[src/rtl/wb_pkg.sv]
// Shared types and constants for the register-file write-back arbiter.
// Data paths narrower than XLEN_DEFAULT are carried zero-extended in wb_req_t.
package wb_pkg;

  localparam int unsigned XLEN_DEFAULT = 64;

  typedef logic [4:0] reg_addr_t;

  localparam reg_addr_t REG_ZERO = 5'd0;

  // Channel indices into the request/grant vectors.
  localparam int unsigned CH_ALU = 0;
  localparam int unsigned CH_LSU = 1;

  typedef struct packed {
    logic                    valid;
    reg_addr_t               addr;
    logic [XLEN_DEFAULT-1:0] data;
  } wb_req_t;

endpackage

[src/rtl/wb_grant.sv]
// Two-requester write-back grant logic. Default: LSU fixed priority with an ALU
// starvation counter; WBARB_RR_EN selects round-robin on contention.
module wb_grant
  import wb_pkg::*;
#(
  parameter int unsigned STARVE_LIMIT = 3
) (
  input  logic       i_clk,
  input  logic       i_rst,
  input  logic [1:0] i_req,
  output logic [1:0] o_gnt
);

  logic w_contended;

  assign w_contended = i_req[CH_ALU] & i_req[CH_LSU];

`ifdef WBARB_RR_EN

  // Set when the LSU won the most recent contended cycle.
  logic r_ptr;
  logic w_ptr_next;

  always_ff @(posedge i_clk) begin
    if (i_rst) begin
      r_ptr <= 1'b0;
    end else begin
      r_ptr <= w_ptr_next;
    end
  end

  always_comb begin
    w_ptr_next = r_ptr;
    if (!i_rst && w_contended) begin
      w_ptr_next = o_gnt[CH_LSU];
    end
  end

  always_comb begin
    o_gnt = 2'b00;
    if (!i_rst) begin
      if (w_contended) begin
        o_gnt = r_ptr ? 2'b01 : 2'b10;
      end else begin
        o_gnt = i_req;
      end
    end
  end

`else

  localparam int unsigned CntW = (STARVE_LIMIT < 1) ? 1 : $clog2(STARVE_LIMIT + 1);
  localparam logic [CntW-1:0] CntLimit = CntW'(STARVE_LIMIT);

  logic [CntW-1:0] r_starve;
  logic [CntW-1:0] w_starve_next;
  logic            w_force;

  always_ff @(posedge i_clk) begin
    if (i_rst) begin
      r_starve <= '0;
    end else begin
      r_starve <= w_starve_next;
    end
  end

  assign w_force = (r_starve >= CntLimit);

  // Counts consecutive cycles the ALU waits; saturates until it is served.
  always_comb begin
    w_starve_next = r_starve;
    if (!i_req[CH_ALU] || o_gnt[CH_ALU]) begin
      w_starve_next = '0;
    end else if (r_starve < CntLimit) begin
      w_starve_next = r_starve + CntW'(1);
    end
  end

  always_comb begin
    o_gnt = 2'b00;
    if (!i_rst) begin
      if (w_contended) begin
        o_gnt = w_force ? 2'b01 : 2'b10;
      end else begin
        o_gnt = i_req;
      end
    end
  end

`endif

endmodule

[src/rtl/wb_arbiter.sv]
// Write-back arbiter: merges ALU and LSU results onto one register-file write port
// and tracks pending writes. Macro WBARB_RR_EN selects round-robin arbitration.
module wb_arbiter
  import wb_pkg::*;
#(
  parameter int unsigned XLEN         = XLEN_DEFAULT,
  parameter int unsigned STARVE_LIMIT = 3
) (
  input  logic            clk,
  input  logic            rst,
  input  logic            alu_valid,
  output logic            alu_ready,
  input  logic [4:0]      alu_addr,
  input  logic [XLEN-1:0] alu_data,
  input  logic            lsu_valid,
  output logic            lsu_ready,
  input  logic [4:0]      lsu_addr,
  input  logic [XLEN-1:0] lsu_data,
  input  logic            rsv_valid,
  input  logic [4:0]      rsv_addr,
  output logic [31:0]     busy,
  output logic            write_ena,
  output logic [4:0]      write_addr,
  output logic [XLEN-1:0] write_data
);

  logic [1:0]      w_gnt;
  wb_req_t         w_sel;
  logic            w_wr_en;
  logic [31:0]     w_busy_next;

  logic            r_wr_ena;
  reg_addr_t       r_wr_addr;
  logic [XLEN-1:0] r_wr_data;
  logic [31:0]     r_busy;

  wb_grant #(
    .STARVE_LIMIT (STARVE_LIMIT)
  ) u_grant (
    .i_clk (clk),
    .i_rst (rst),
    .i_req ({lsu_valid, alu_valid}),
    .o_gnt (w_gnt)
  );

  assign alu_ready = w_gnt[CH_ALU];
  assign lsu_ready = w_gnt[CH_LSU];

  always_comb begin
    w_sel = '0;
    if (w_gnt[CH_ALU]) begin
      w_sel.valid = 1'b1;
      w_sel.addr  = alu_addr;
      w_sel.data  = XLEN_DEFAULT'(alu_data);
    end else if (w_gnt[CH_LSU]) begin
      w_sel.valid = 1'b1;
      w_sel.addr  = lsu_addr;
      w_sel.data  = XLEN_DEFAULT'(lsu_data);
    end
  end

  // x0 writes complete the handshake but never reach the register file.
  assign w_wr_en = w_sel.valid && (w_sel.addr != REG_ZERO);

  always_ff @(posedge clk) begin
    if (rst) begin
      r_wr_ena  <= 1'b0;
      r_wr_addr <= REG_ZERO;
      r_wr_data <= '0;
    end else begin
      r_wr_ena <= w_wr_en;
      if (w_wr_en) begin
        r_wr_addr <= w_sel.addr;
        r_wr_data <= w_sel.data[XLEN-1:0];
      end
    end
  end

  // Set after clear so a new reservation wins over a retiring write.
  always_comb begin
    w_busy_next = r_busy;
    if (w_wr_en) begin
      w_busy_next[w_sel.addr] = 1'b0;
    end
    if (rsv_valid && (rsv_addr != REG_ZERO)) begin
      w_busy_next[rsv_addr] = 1'b1;
    end
    w_busy_next[0] = 1'b0;
  end

  always_ff @(posedge clk) begin
    if (rst) begin
      r_busy <= '0;
    end else begin
      r_busy <= w_busy_next;
    end
  end

  assign busy       = r_busy;
  assign write_ena  = r_wr_ena;
  assign write_addr = r_wr_addr;
  assign write_data = r_wr_data;

endmodule

[config.mk]
export PLATFORM = asap7
export DESIGN_NAME = wb_arbiter
export DESIGN_NICKNAME = d
export VERILOG_FILES = /design/src/rtl/wb_pkg.sv /design/src/rtl/wb_grant.sv /design/src/rtl/wb_arbiter.sv
export SDC_FILE = /design/constraint.sdc
export NUM_CORES = 1
export LEC_CHECK = 0
export BUFFER_PORTS_ARGS = -buffer_cell BUFx2_ASAP7_75t_R
export CORE_MARGIN = 1.2
export CORE_UTILIZATION = 54
export CORNER = BC
export DETAILED_ROUTE_END_ITERATION = 7
export PLACE_DENSITY = 0.85
export SYNTH_ARGS = -nofsm -noshare
export SYNTH_HDL_FRONTEND = slang
export SYNTH_SLANG_ARGS = --single-unit
[constraint.sdc]
# times in ps, capacitances in fF
create_clock -name clk -period 690 [get_ports clk]
set_input_delay 138 -clock clk [delete_from_list [all_inputs] [get_ports clk]]
set_output_delay 138 -clock clk [all_outputs]
set_load 5 [all_outputs]
# After elaboration in Yosys (flattened, before gate mapping)
# Index checks and enable logic that the tools add are counted.
[totals] reg_bits=104 latchBits=0 ramBits=0 mem_bits_ro=0 input_bits=148 output_inout_bits=104 elab_cells=37 n_memories=0
[op_classes] addsub=1 n_mul=0 n_div=0 n_lt_le_gt_ge=6 eq_ne=0 n_shift=0 muxes=11 bitwise=4 n_reduce_logical=9
[op_table] cell="70-bit 2-to-1 mux" n=2
[op_table] cell="32-bit 2-to-1 mux" n=2
[op_table] cell="32-bit bitwise AND" n=1
[op_table] cell="32-bit inverter" n=1
[op_table] cell="32-bit OR" n=1
[op_table] cell="5-bit by 6-bit less-than comparator with 1-bit output (second input constant)" n=2
[op_table] cell="1-bit demux with 5-bit select" n=2
[op_table] cell="5-bit by 1-bit greater-or-equal comparator with 1-bit output (second input constant)" n=2
[op_table] cell="5-bit nonzero test" n=2
[op_table] cell="2-bit 2-to-1 mux" n=3
[op_table] cell="1-bit logical AND" n=4
[op_table] cell="2-bit by 1-bit adder with 2-bit output (second input constant)" n=1
[op_table] cell="2-bit greater-or-equal comparator (second input constant)" n=1
[op_table] cell="2-bit less-than comparator (second input constant)" n=1
[op_table] cell="1-bit 2-to-1 mux" n=2
[op_table] cell="2-bit OR reduction" n=1
[op_table] cell="1-bit bitwise AND" n=1
[op_table] cell="1-bit zero test" n=1
[op_table] cell="1-bit logical OR" n=1

# Logic depth before layout (Yosys ltp)
# Gate-level depths: netlist of the first run.
[logic_depth] depth_word=15 depth_mapped=9 depth_no_buf=6

# Modules after synthesis
# From an unflattened synthesis of the first run, not the netlist that was laid out.
[hier_totals] hier_cells=639 area_unflattened_um2=86.882
[modules_own_cells] module="wb_arbiter" n_inst=1 cells_per_inst=629 area_per_inst_um2=85.424 seq_area_each_um2=29.452
[modules_own_cells] module="wb_grant" n_inst=1 cells_per_inst=10 area_per_inst_um2=1.458 seq_area_each_um2=0.583

# Worst setup path after synthesis of the first run
# OpenSTA, ideal clock, no wires.
[synth_timing] kind="input to output" start="in rst" end="out alu_ready" arrival_ps=239.7 t_required_ps=552.0 slack_ps=312.3 path_stages=6 path_buffers=4 cell_sequence="BUFx6f INVx6 OA211x2 BUFx6f BUFx12f BUFx2"
[synth_between] elab_chain_len=1
[synth_lines] item="start: declaration" line_no="wb_arbiter.sv:10" rtl="input logic rst,"
[synth_lines] item="2-bit 2-to-1 mux" line_no="wb_grant.sv:81" rtl="if (!i_rst) begin"
[synth_lines] item="end: declaration" line_no="wb_arbiter.sv:12" rtl="output logic alu_ready,"
# No other way between the ends.

# Final worst setup path of the first run
[layout_timing] start="in rst" end="reg r_busy[4] (netlist: busy[4])"
[layout_between] elab_chain_len=12 word_cells_on_any_way=15 cone_classes="2 x order compare; 7 x mux; 3 x bitwise; 3 x reduce/logical"
[layout_lines] item="2-bit 2-to-1 mux" line_no="wb_grant.sv:81"
[layout_lines] item="70-bit 2-to-1 mux" line_no="wb_arbiter.sv:55" rtl="end else if (w_gnt[CH_LSU]) begin"
[layout_lines] item="70-bit 2-to-1 mux" line_no="wb_arbiter.sv:51" rtl="if (w_gnt[CH_ALU]) begin"
[layout_lines] item="5-bit by 6-bit less-than comparator with 1-bit output (not written as such) / 5-bit by 1-bit greater-or-equal comparator with 1-bit output (equally long branches)" line_no="wb_arbiter.sv:83" rtl="w_busy_next[w_sel.addr] = 1'b0;"
[layout_lines] item="1-bit logical AND (not written as such)" line_no="wb_arbiter.sv:83"
[layout_lines] item="1-bit 2-to-1 mux (not written as such)" line_no="wb_arbiter.sv:83"
[layout_lines] item="1-bit demux with 5-bit select" line_no="wb_arbiter.sv:83"
[layout_lines] item="32-bit inverter (no line)"
[layout_lines] item="32-bit bitwise AND (no line)"
[layout_lines] item="32-bit 2-to-1 mux" line_no="wb_arbiter.sv:82" rtl="if (w_wr_en) begin"
[layout_lines] item="32-bit OR (no line)"
[layout_lines] item="32-bit 2-to-1 mux" line_no="wb_arbiter.sv:85" rtl="if (rsv_valid && (rsv_addr != REG_ZERO)) begin"
[layout_lines] item="end signal: assignment" line_no="wb_arbiter.sv:95" rtl="r_busy <= w_busy_next;"
[layout_lines] item="end: declaration" line_no="wb_arbiter.sv:35" rtl="logic [31:0] r_busy;"
# Parallel ways exist; a longest one is shown, timed or not.
# A chain may end at the register's enable or synchronous reset.

==> results.txt, run 1 <==
- The run finished with clean final reports.
- Kind of start point of the critical path: input port
- The worst setup path is captured at a register.
- Largest buffer count on any clock path: 2
- For this run, the detailed router's first-pass iteration total came to 4.
- The net count of the finished layout is 973.
* Cts repair resizes: 0
- From left edge to right edge, the die measures 14.6 microns.
* Worst Setup Path Type: in -> reg
* Power per cell area: 5570 nW/um^2
- For the worst-skew pair, the clock arrives at the later sink with an insertion delay of 48 ps.
- The initial utilization of the core area, before any placement, comes to 56.1%.
* Setup clock skew after layout: 2.60 ps
* CTS clock-pin slew for the worst setup and hold paths: 20 ps
- For hold timing, the worst endpoint is u_grant.r_starve[0].
- Clock tree from TritonCTS: built
- YS warnings: 1
* Worst EP arrival: 552 ps
* Syn Nets: 780
- Layout Cell Area excl Fill: 97.0 sq um
* Overflow after GRT: 0
* Hold_sp: u_grant.r_starve[0]
- Static timing analysis puts the maximum clock frequency at 1980 MHz.
- The die is 14.6 microns tall.
* Distinct cells, synth: 29
- Cells with a size suffix above 1 make up 47.2% of the layout.
* N_diodes: 0
- The worst path uses 73.2% of the clock period.
* Max-slew violations: 0
- Path class of the lowest-slack min-delay path: reg -> reg
- Ordered cell list for the critical path: BUFx2 -> INVx6 -> OA211x2 -> BUFx3 -> AO22x1 -> BUFx6f -> OR5x1 -> OA211x2
* Post-detailed-placement half-perimeter wirelength: 1610 microns
* Count of max-cap constraint violations: 0
- For the worst flop-to-flop path, the logic depth is 7.
- Final setup fails: 0
* Mean instance size in the synthesized netlist: 0.128 sq um
- R2R setup slack: 289 ps
- Worst EP required: 737 ps
* Most common cell after layout, fill and taps aside: BUFx2
- On the worst path, the slowest cell contributes a delay of 85 ps.
- Headroom to the max-slew limit came out at 40.0%.
- In this run the clock root is driven by a BUFx4.
- Setup total negative slack on the finished layout was measured at 0 ps.
- Once placement finished, the instance area stood at 95.6 sq um.
- After detailed routing, the average wire length per cell comes to 2.42 microns.
- Core region area: 144 sq um
* Number of hold-slack violations in the final timing report: 0
- In this run the count of I/O pins placed on the die edge is 252.
- Detailed routing inserted a total of 7,525 vias.
* Number of cells produced by synthesis: 632
- Hold Crit Depth: 1
- The worst register-to-register path ends at busy[12].
- Commonest cells after routing, fill and taps aside: BUFx2 (251), INVx1 (111), DFFHQNx1 (103)
* Clk sinks: 103
* Wirelength, routed: 2220 microns
* Full die area: 214 sq um
- Flops & latches, synth: 103
* Routability congestion estimate: 0.574
- Pin count of the biggest net entering global routing: 100
- In this run, the number of DRC markers left after iteration 0 of detailed routing was 213.
- Hold repair after CTS inserted 0 buffers.
* Antenna viol nets, final: 0
* Sequential area share after synthesis: 37.1%
- The number of global-route vias before repair is 6,789.
* Wire length of the first global-routing pass: 3370 microns
- In this run the post-CTS setup repair buffer count came out at 0.
- Final Power: 541 uW
- Maximum net fanout on the critical path: 99
* # fillers: 736
- Launching point of the worst reg2reg path: u_grant.r_starve[0]
- Slew at the pin closest to its max-slew limit: 192 ps
* Growth of design area from synthesis to finish: 19.9%
- Static leakage: 0.0589 uW
- The worst-case IR drop observed on VDD is 1.67 mV.
- Among the stages of the critical path, the cell type that occurs most often is OA211x2.
- Post-DR vias/cell: 8.22
* Setup repair after global routing missed its margin: false
- Clock buffer count from CTS: 9
* Number of H-tree branching levels: 3
- Hold slack final: 46.8 ps
- Number of cell rows: 44
* Library cell contributing the largest single delay on the critical path: AO22x1
- Number of buffers added on ports: 250
- The cell area that synthesis handed to floorplanning was 80.9 sq um.
- Gr usage total: 12.1%
- For this run, design rule violations remaining after detail routing come to 0.
- For the finished layout, the period the worst path requires is 505 ps.
[registers in the layout, indices dropped and copies added (netlist names)]
name              count
write_ena             1
write_data           64
busy                 31
write_addr            5
u_grant.r_starve      2
[routing by layer]
layer  routed length, microns  vias to the layer above  GRT usage (%)
M1                          -                     2765              -
M2                        753                     3863           27.5
M3                        980                      751           22.5
M4                        332                      146           4.13
M5                        148                        0           5.36
M6                          0                        0              0
M7                          0                        -              0
[cell type report]
class / instances / area, sq um / area share [%]
Sequential cell: 103 / 30.0 / 30.9
Inverter: 113 / 5.03 / 5.18
Clock buffer: 14 / 1.46 / 1.50
Tap cell: 88 / 2.57 / 2.64
Multi-Input combinational cell: 342 / 39.1 / 40.3
Tie cell: 1 / 0.0437 / 0.0451
Timing Repair Buffer: 255 / 18.8 / 19.4
[worst max path at each step]
| stage | endpoint | start | cells after the start | slack [ps] |
|---|---|---|---|---|
| 6_report | busy[4] | rst | 8 | 185 |
| 5_1_grt | alu_ready | rst | 5 | 172 |
| 3_3_place_gp | write_data[12] | rst | 8 | 161 |
| 4_1_cts | alu_ready | rst | 5 | 190 |
| 2_1_floorplan | alu_ready | rst | 6 | 312 |
| 3_5_place_dp | write_data[20] | rst | 8 | 152 |
[synthesized netlist by cell type, drive strengths merged]
cell type  instances  area share, %
NOR2               9           0.97
AND3               5           0.54
INV              113            6.2
AO32              11            1.6
AND4               9            1.2
AO22              68             11
AO21              19            2.1
AOI21              1           0.14
OR4               25            3.2
NAND2              1           0.11
OA21               1           0.13
AOI22              4           0.72
OA211             87             13
OR2                3           0.32
AND2              23            2.5
DFFHQN           103             37
AO222              2           0.43
AO211              1           0.29
TIELO              1          0.054
XOR2               1           0.20
OR5               71             10
BUF               73            8.3
OA31               1           0.27
[per-stage QoR]
step,worst slack (ps),cells,utilization [%]
2_1_floorplan,312,632,-
5_1_grt,172,916,67.2
4_1_cts,190,916,67.2
6_report,185,916,67.2
3_5_place_dp,152,902,66.2
3_3_place_gp,161,902,66.2
[report_power, final]
group          switching (uW)  internal (uW)  total [uW]  leakage [uW]
combinational            92.7           76.9         170        0.0411
clock                    70.1           47.1         117       0.00108
sequential               5.37            249         254        0.0167
[cells by family (layout without fill, tap and decap cells)]
kind of cell           count (synthesis)  in the layout  synth area share [%]
AND/OR/NAND/NOR                      146            146                  19.0
flip-flops                           103            103                  37.1
AO/OA/AOI/OAI                        195            195                  29.2
XOR/XNOR                               1              1                 0.198
buffers and inverters                186            382                  14.5
other                                  1              1                0.0540
[worst max-delay path: cells and delay by family]
kind | cells | cell delay, ps
and+or+nand+nor | 1 | 38
AOI/OAI and AO/OA | 3 | 183
buffers and inverters | 4 | 133
No activity file was read; power rests on OpenSTA's default activity.
==> inputs of run 2 (changes only) <==
Settings changed: CORE_UTILIZATION 54 to 51, PLACE_DENSITY 0.85 to 0.81.
Clock period 690 ps to 520 ps, I/O delays scaled along.
==> results.txt, run 2 (synthesis gave the netlist of run 1 again) <==
- Library cell contributing the largest single delay on the critical path: BUFx3
* Starting Density: 52.0%
- Counting the buffers created by CTS gives 9.
- The H-tree generated during clock tree synthesis spans 3 levels.
* Drc violations: 0
- The pre-antenna-repair detailed-routing pass consisted of 4 iterations.
- For this design, the CTS-stage hold fixing added 0 buffers.
* Growth of design area from synthesis to finish: 21.0%
- R2R setup slack: 163 ps
- Post-detailed-placement half-perimeter wirelength: 1630 microns
* Net count of the finished layout: 977
- At the worst endpoint, the arrival time is 286 ps.
- For the pin with the worst max-slew slack, the measured transition is 184 ps.
- Gr usage total: 11.7%
* Minimum period implied by the final worst setup slack: 390 ps
- 0 antenna diodes ended up in the layout.
- After the first detailed-routing iteration, the DRC count stood at 316.
- Adding up every negative setup slack in the final design gives 0 ps.
- The register with the most flip-flops in the layout has 64 of them.
- Number of hold-slack violations in the final timing report: 0
- Count of boundary I/O pins: 252
* Count of max-cap constraint violations: 0
- Number of buffers added for setup after CTS: 0
- Worst Setup Path Type: in -> out
- The top cell types in the final layout, fill and taps aside, are BUFx2 (253), INVx1 (111), DFFHQNx1 (103).
* Number of cell rows: 46
- The worst hold path belongs to the class reg -> reg.
- Wirelength, routed: 2280 microns
* Core region area: 156 sq um
- The worst hold path was traced through 2 stages.
- Height of the chip: 15.0 microns
* Endpoint class of the critical path: primary output
- Full die area: 225 sq um
- Entering global routing, the biggest net connects 99 pins.
- TritonCTS built the clock tree.
- After clock tree synthesis, the repair step resized 0 gates.
- The tree is rooted in a BUFx4.
- Routability congestion estimate: 0.577
- Worst EP required: 416 ps
* Wire length of the first global-routing pass: 3470 microns
* Launching point of the worst reg2reg path: u_grant.r_starve[0]
* Kind of start point of the critical path: input port
- The path with the worst hold slack has its endpoint at busy[22].
- For the final database, setup skew stands at 3.10 ps.
- Dividing the final minimum period by the clock period gives 74.9%.
- Ordered cell list for the critical path: BUFx2 -> AO211x2 -> INVx2 -> BUFx3 -> BUFx2
- Critical Path Most Common Cell: BUFx2
- Power per cell area: 7690 nW/um^2
- Clk sinks: 103
- Run status: completed
- In this run the critical register-to-register path is captured at write_data[4].
- The final route contains 7,553 vias.
- CP max stage delay: 38 ps
- For this design the static power due to leakage is 0.0596 uW.
- Final Power: 754 uW
- Setup repair after global routing missed its margin: false
- Clock insertion delay at the later pin of the skew report: 49 ps
* Hold_sp: busy[22]
* Number of global-route vias before repair: 6,908
* Fmax: 2570 MHz
* R2R cell count: 5
- CTS clock-pin slew for the worst setup and hold paths: 22 ps
- The total overflow left after global routing is 0.
- Antenna viol nets, final: 0
- Horizontal die dimension: 15.0 microns
* Fraction of final layout cells sized beyond drive strength 1: 47.7%
- Maximum net fanout on the critical path: 43
* Number of buffers added on ports: 250
- The number of slew-limit violations in the final report came to 0.
* Post-DR vias/cell: 8.16
- Leaving out fill and tap cells, the most frequent cell in the layout is BUFx2.
- The worst-case IR drop observed on VDD is 2.43 mV.
- The longest clock path from root to sink contains 2 buffers.
- Measured against its own limit, the worst slew margin works out to 42.5%.
- Dividing the detail-routed wire length by the instance count gives 2.46 microns.
* Final design utilization: 62.9%
- Setup violations remaining at the end of the flow were counted as 0.
[run 2: cell count changes in the layout (fill, tap and decap cells not counted), sizes merged]
cell / previous run / this run
BUF: 269 / 274
INV: 113 / 114
[run 2: final cells by class]
type | count | area, sq um
Multi-Input combinational cell | 342 | 39.1
Clock buffer | 15 | 1.92
Tie cell | 1 | 0.0437
Tap cell | 92 | 2.68
Clock inverter | 1 | 0.0729
Timing Repair Buffer | 259 | 19.0
Inverter | 113 | 5.03
Fill cell | 823 | 57.6
Sequential cell | 103 | 30.0
[run 2: worst max-delay path: cells and delay by family]
family                 cells  cell delay (ps)
AOI/OAI and AO/OA          1               30
buffers and inverters      4              124
[run 2: routing by layer]
layer,wire length (microns),GRT usage (%),vias to the layer above
M1,-,-,2775
M2,792,26.3,3911
M3,1040,21.9,709
M4,299,4.11,158
M5,142,5.16,0
M6,0,0,0
M7,0,0,-
[run 2: how the worst max path moves through the flow]
stage	startpoint	end	slack (ps)	depth (start not counted)
after floorplan	rst	alu_ready	210	6
after global placement	rst	write_addr[0]	102	6
after detailed placement	rst	write_addr[0]	93	6
after CTS	rst	alu_ready	140	5
after global routing	rst	lsu_ready	126	5
final	rst	lsu_ready	130	5
[run 2: stage by stage]
step | hold WS (ps) | setup slack (ps) | area, sq um | cells
3_5_place_dp | 46.3 | 93.3 | 96.0 | 910
5_1_grt | 48.9 | 126 | 97.9 | 926
6_report | 46.7 | 130 | 97.9 | 926
3_3_place_gp | 45.1 | 102 | 96.0 | 910
4_1_cts | 46.9 | 140 | 97.9 | 926
2_1_floorplan | 44.0 | 210 | 80.9 | 632
[run 2: power by group]
part,switching (uW),internal (uW)
Sequential,7.23,330
Clock,98.4,92.9
Combinational,124,102
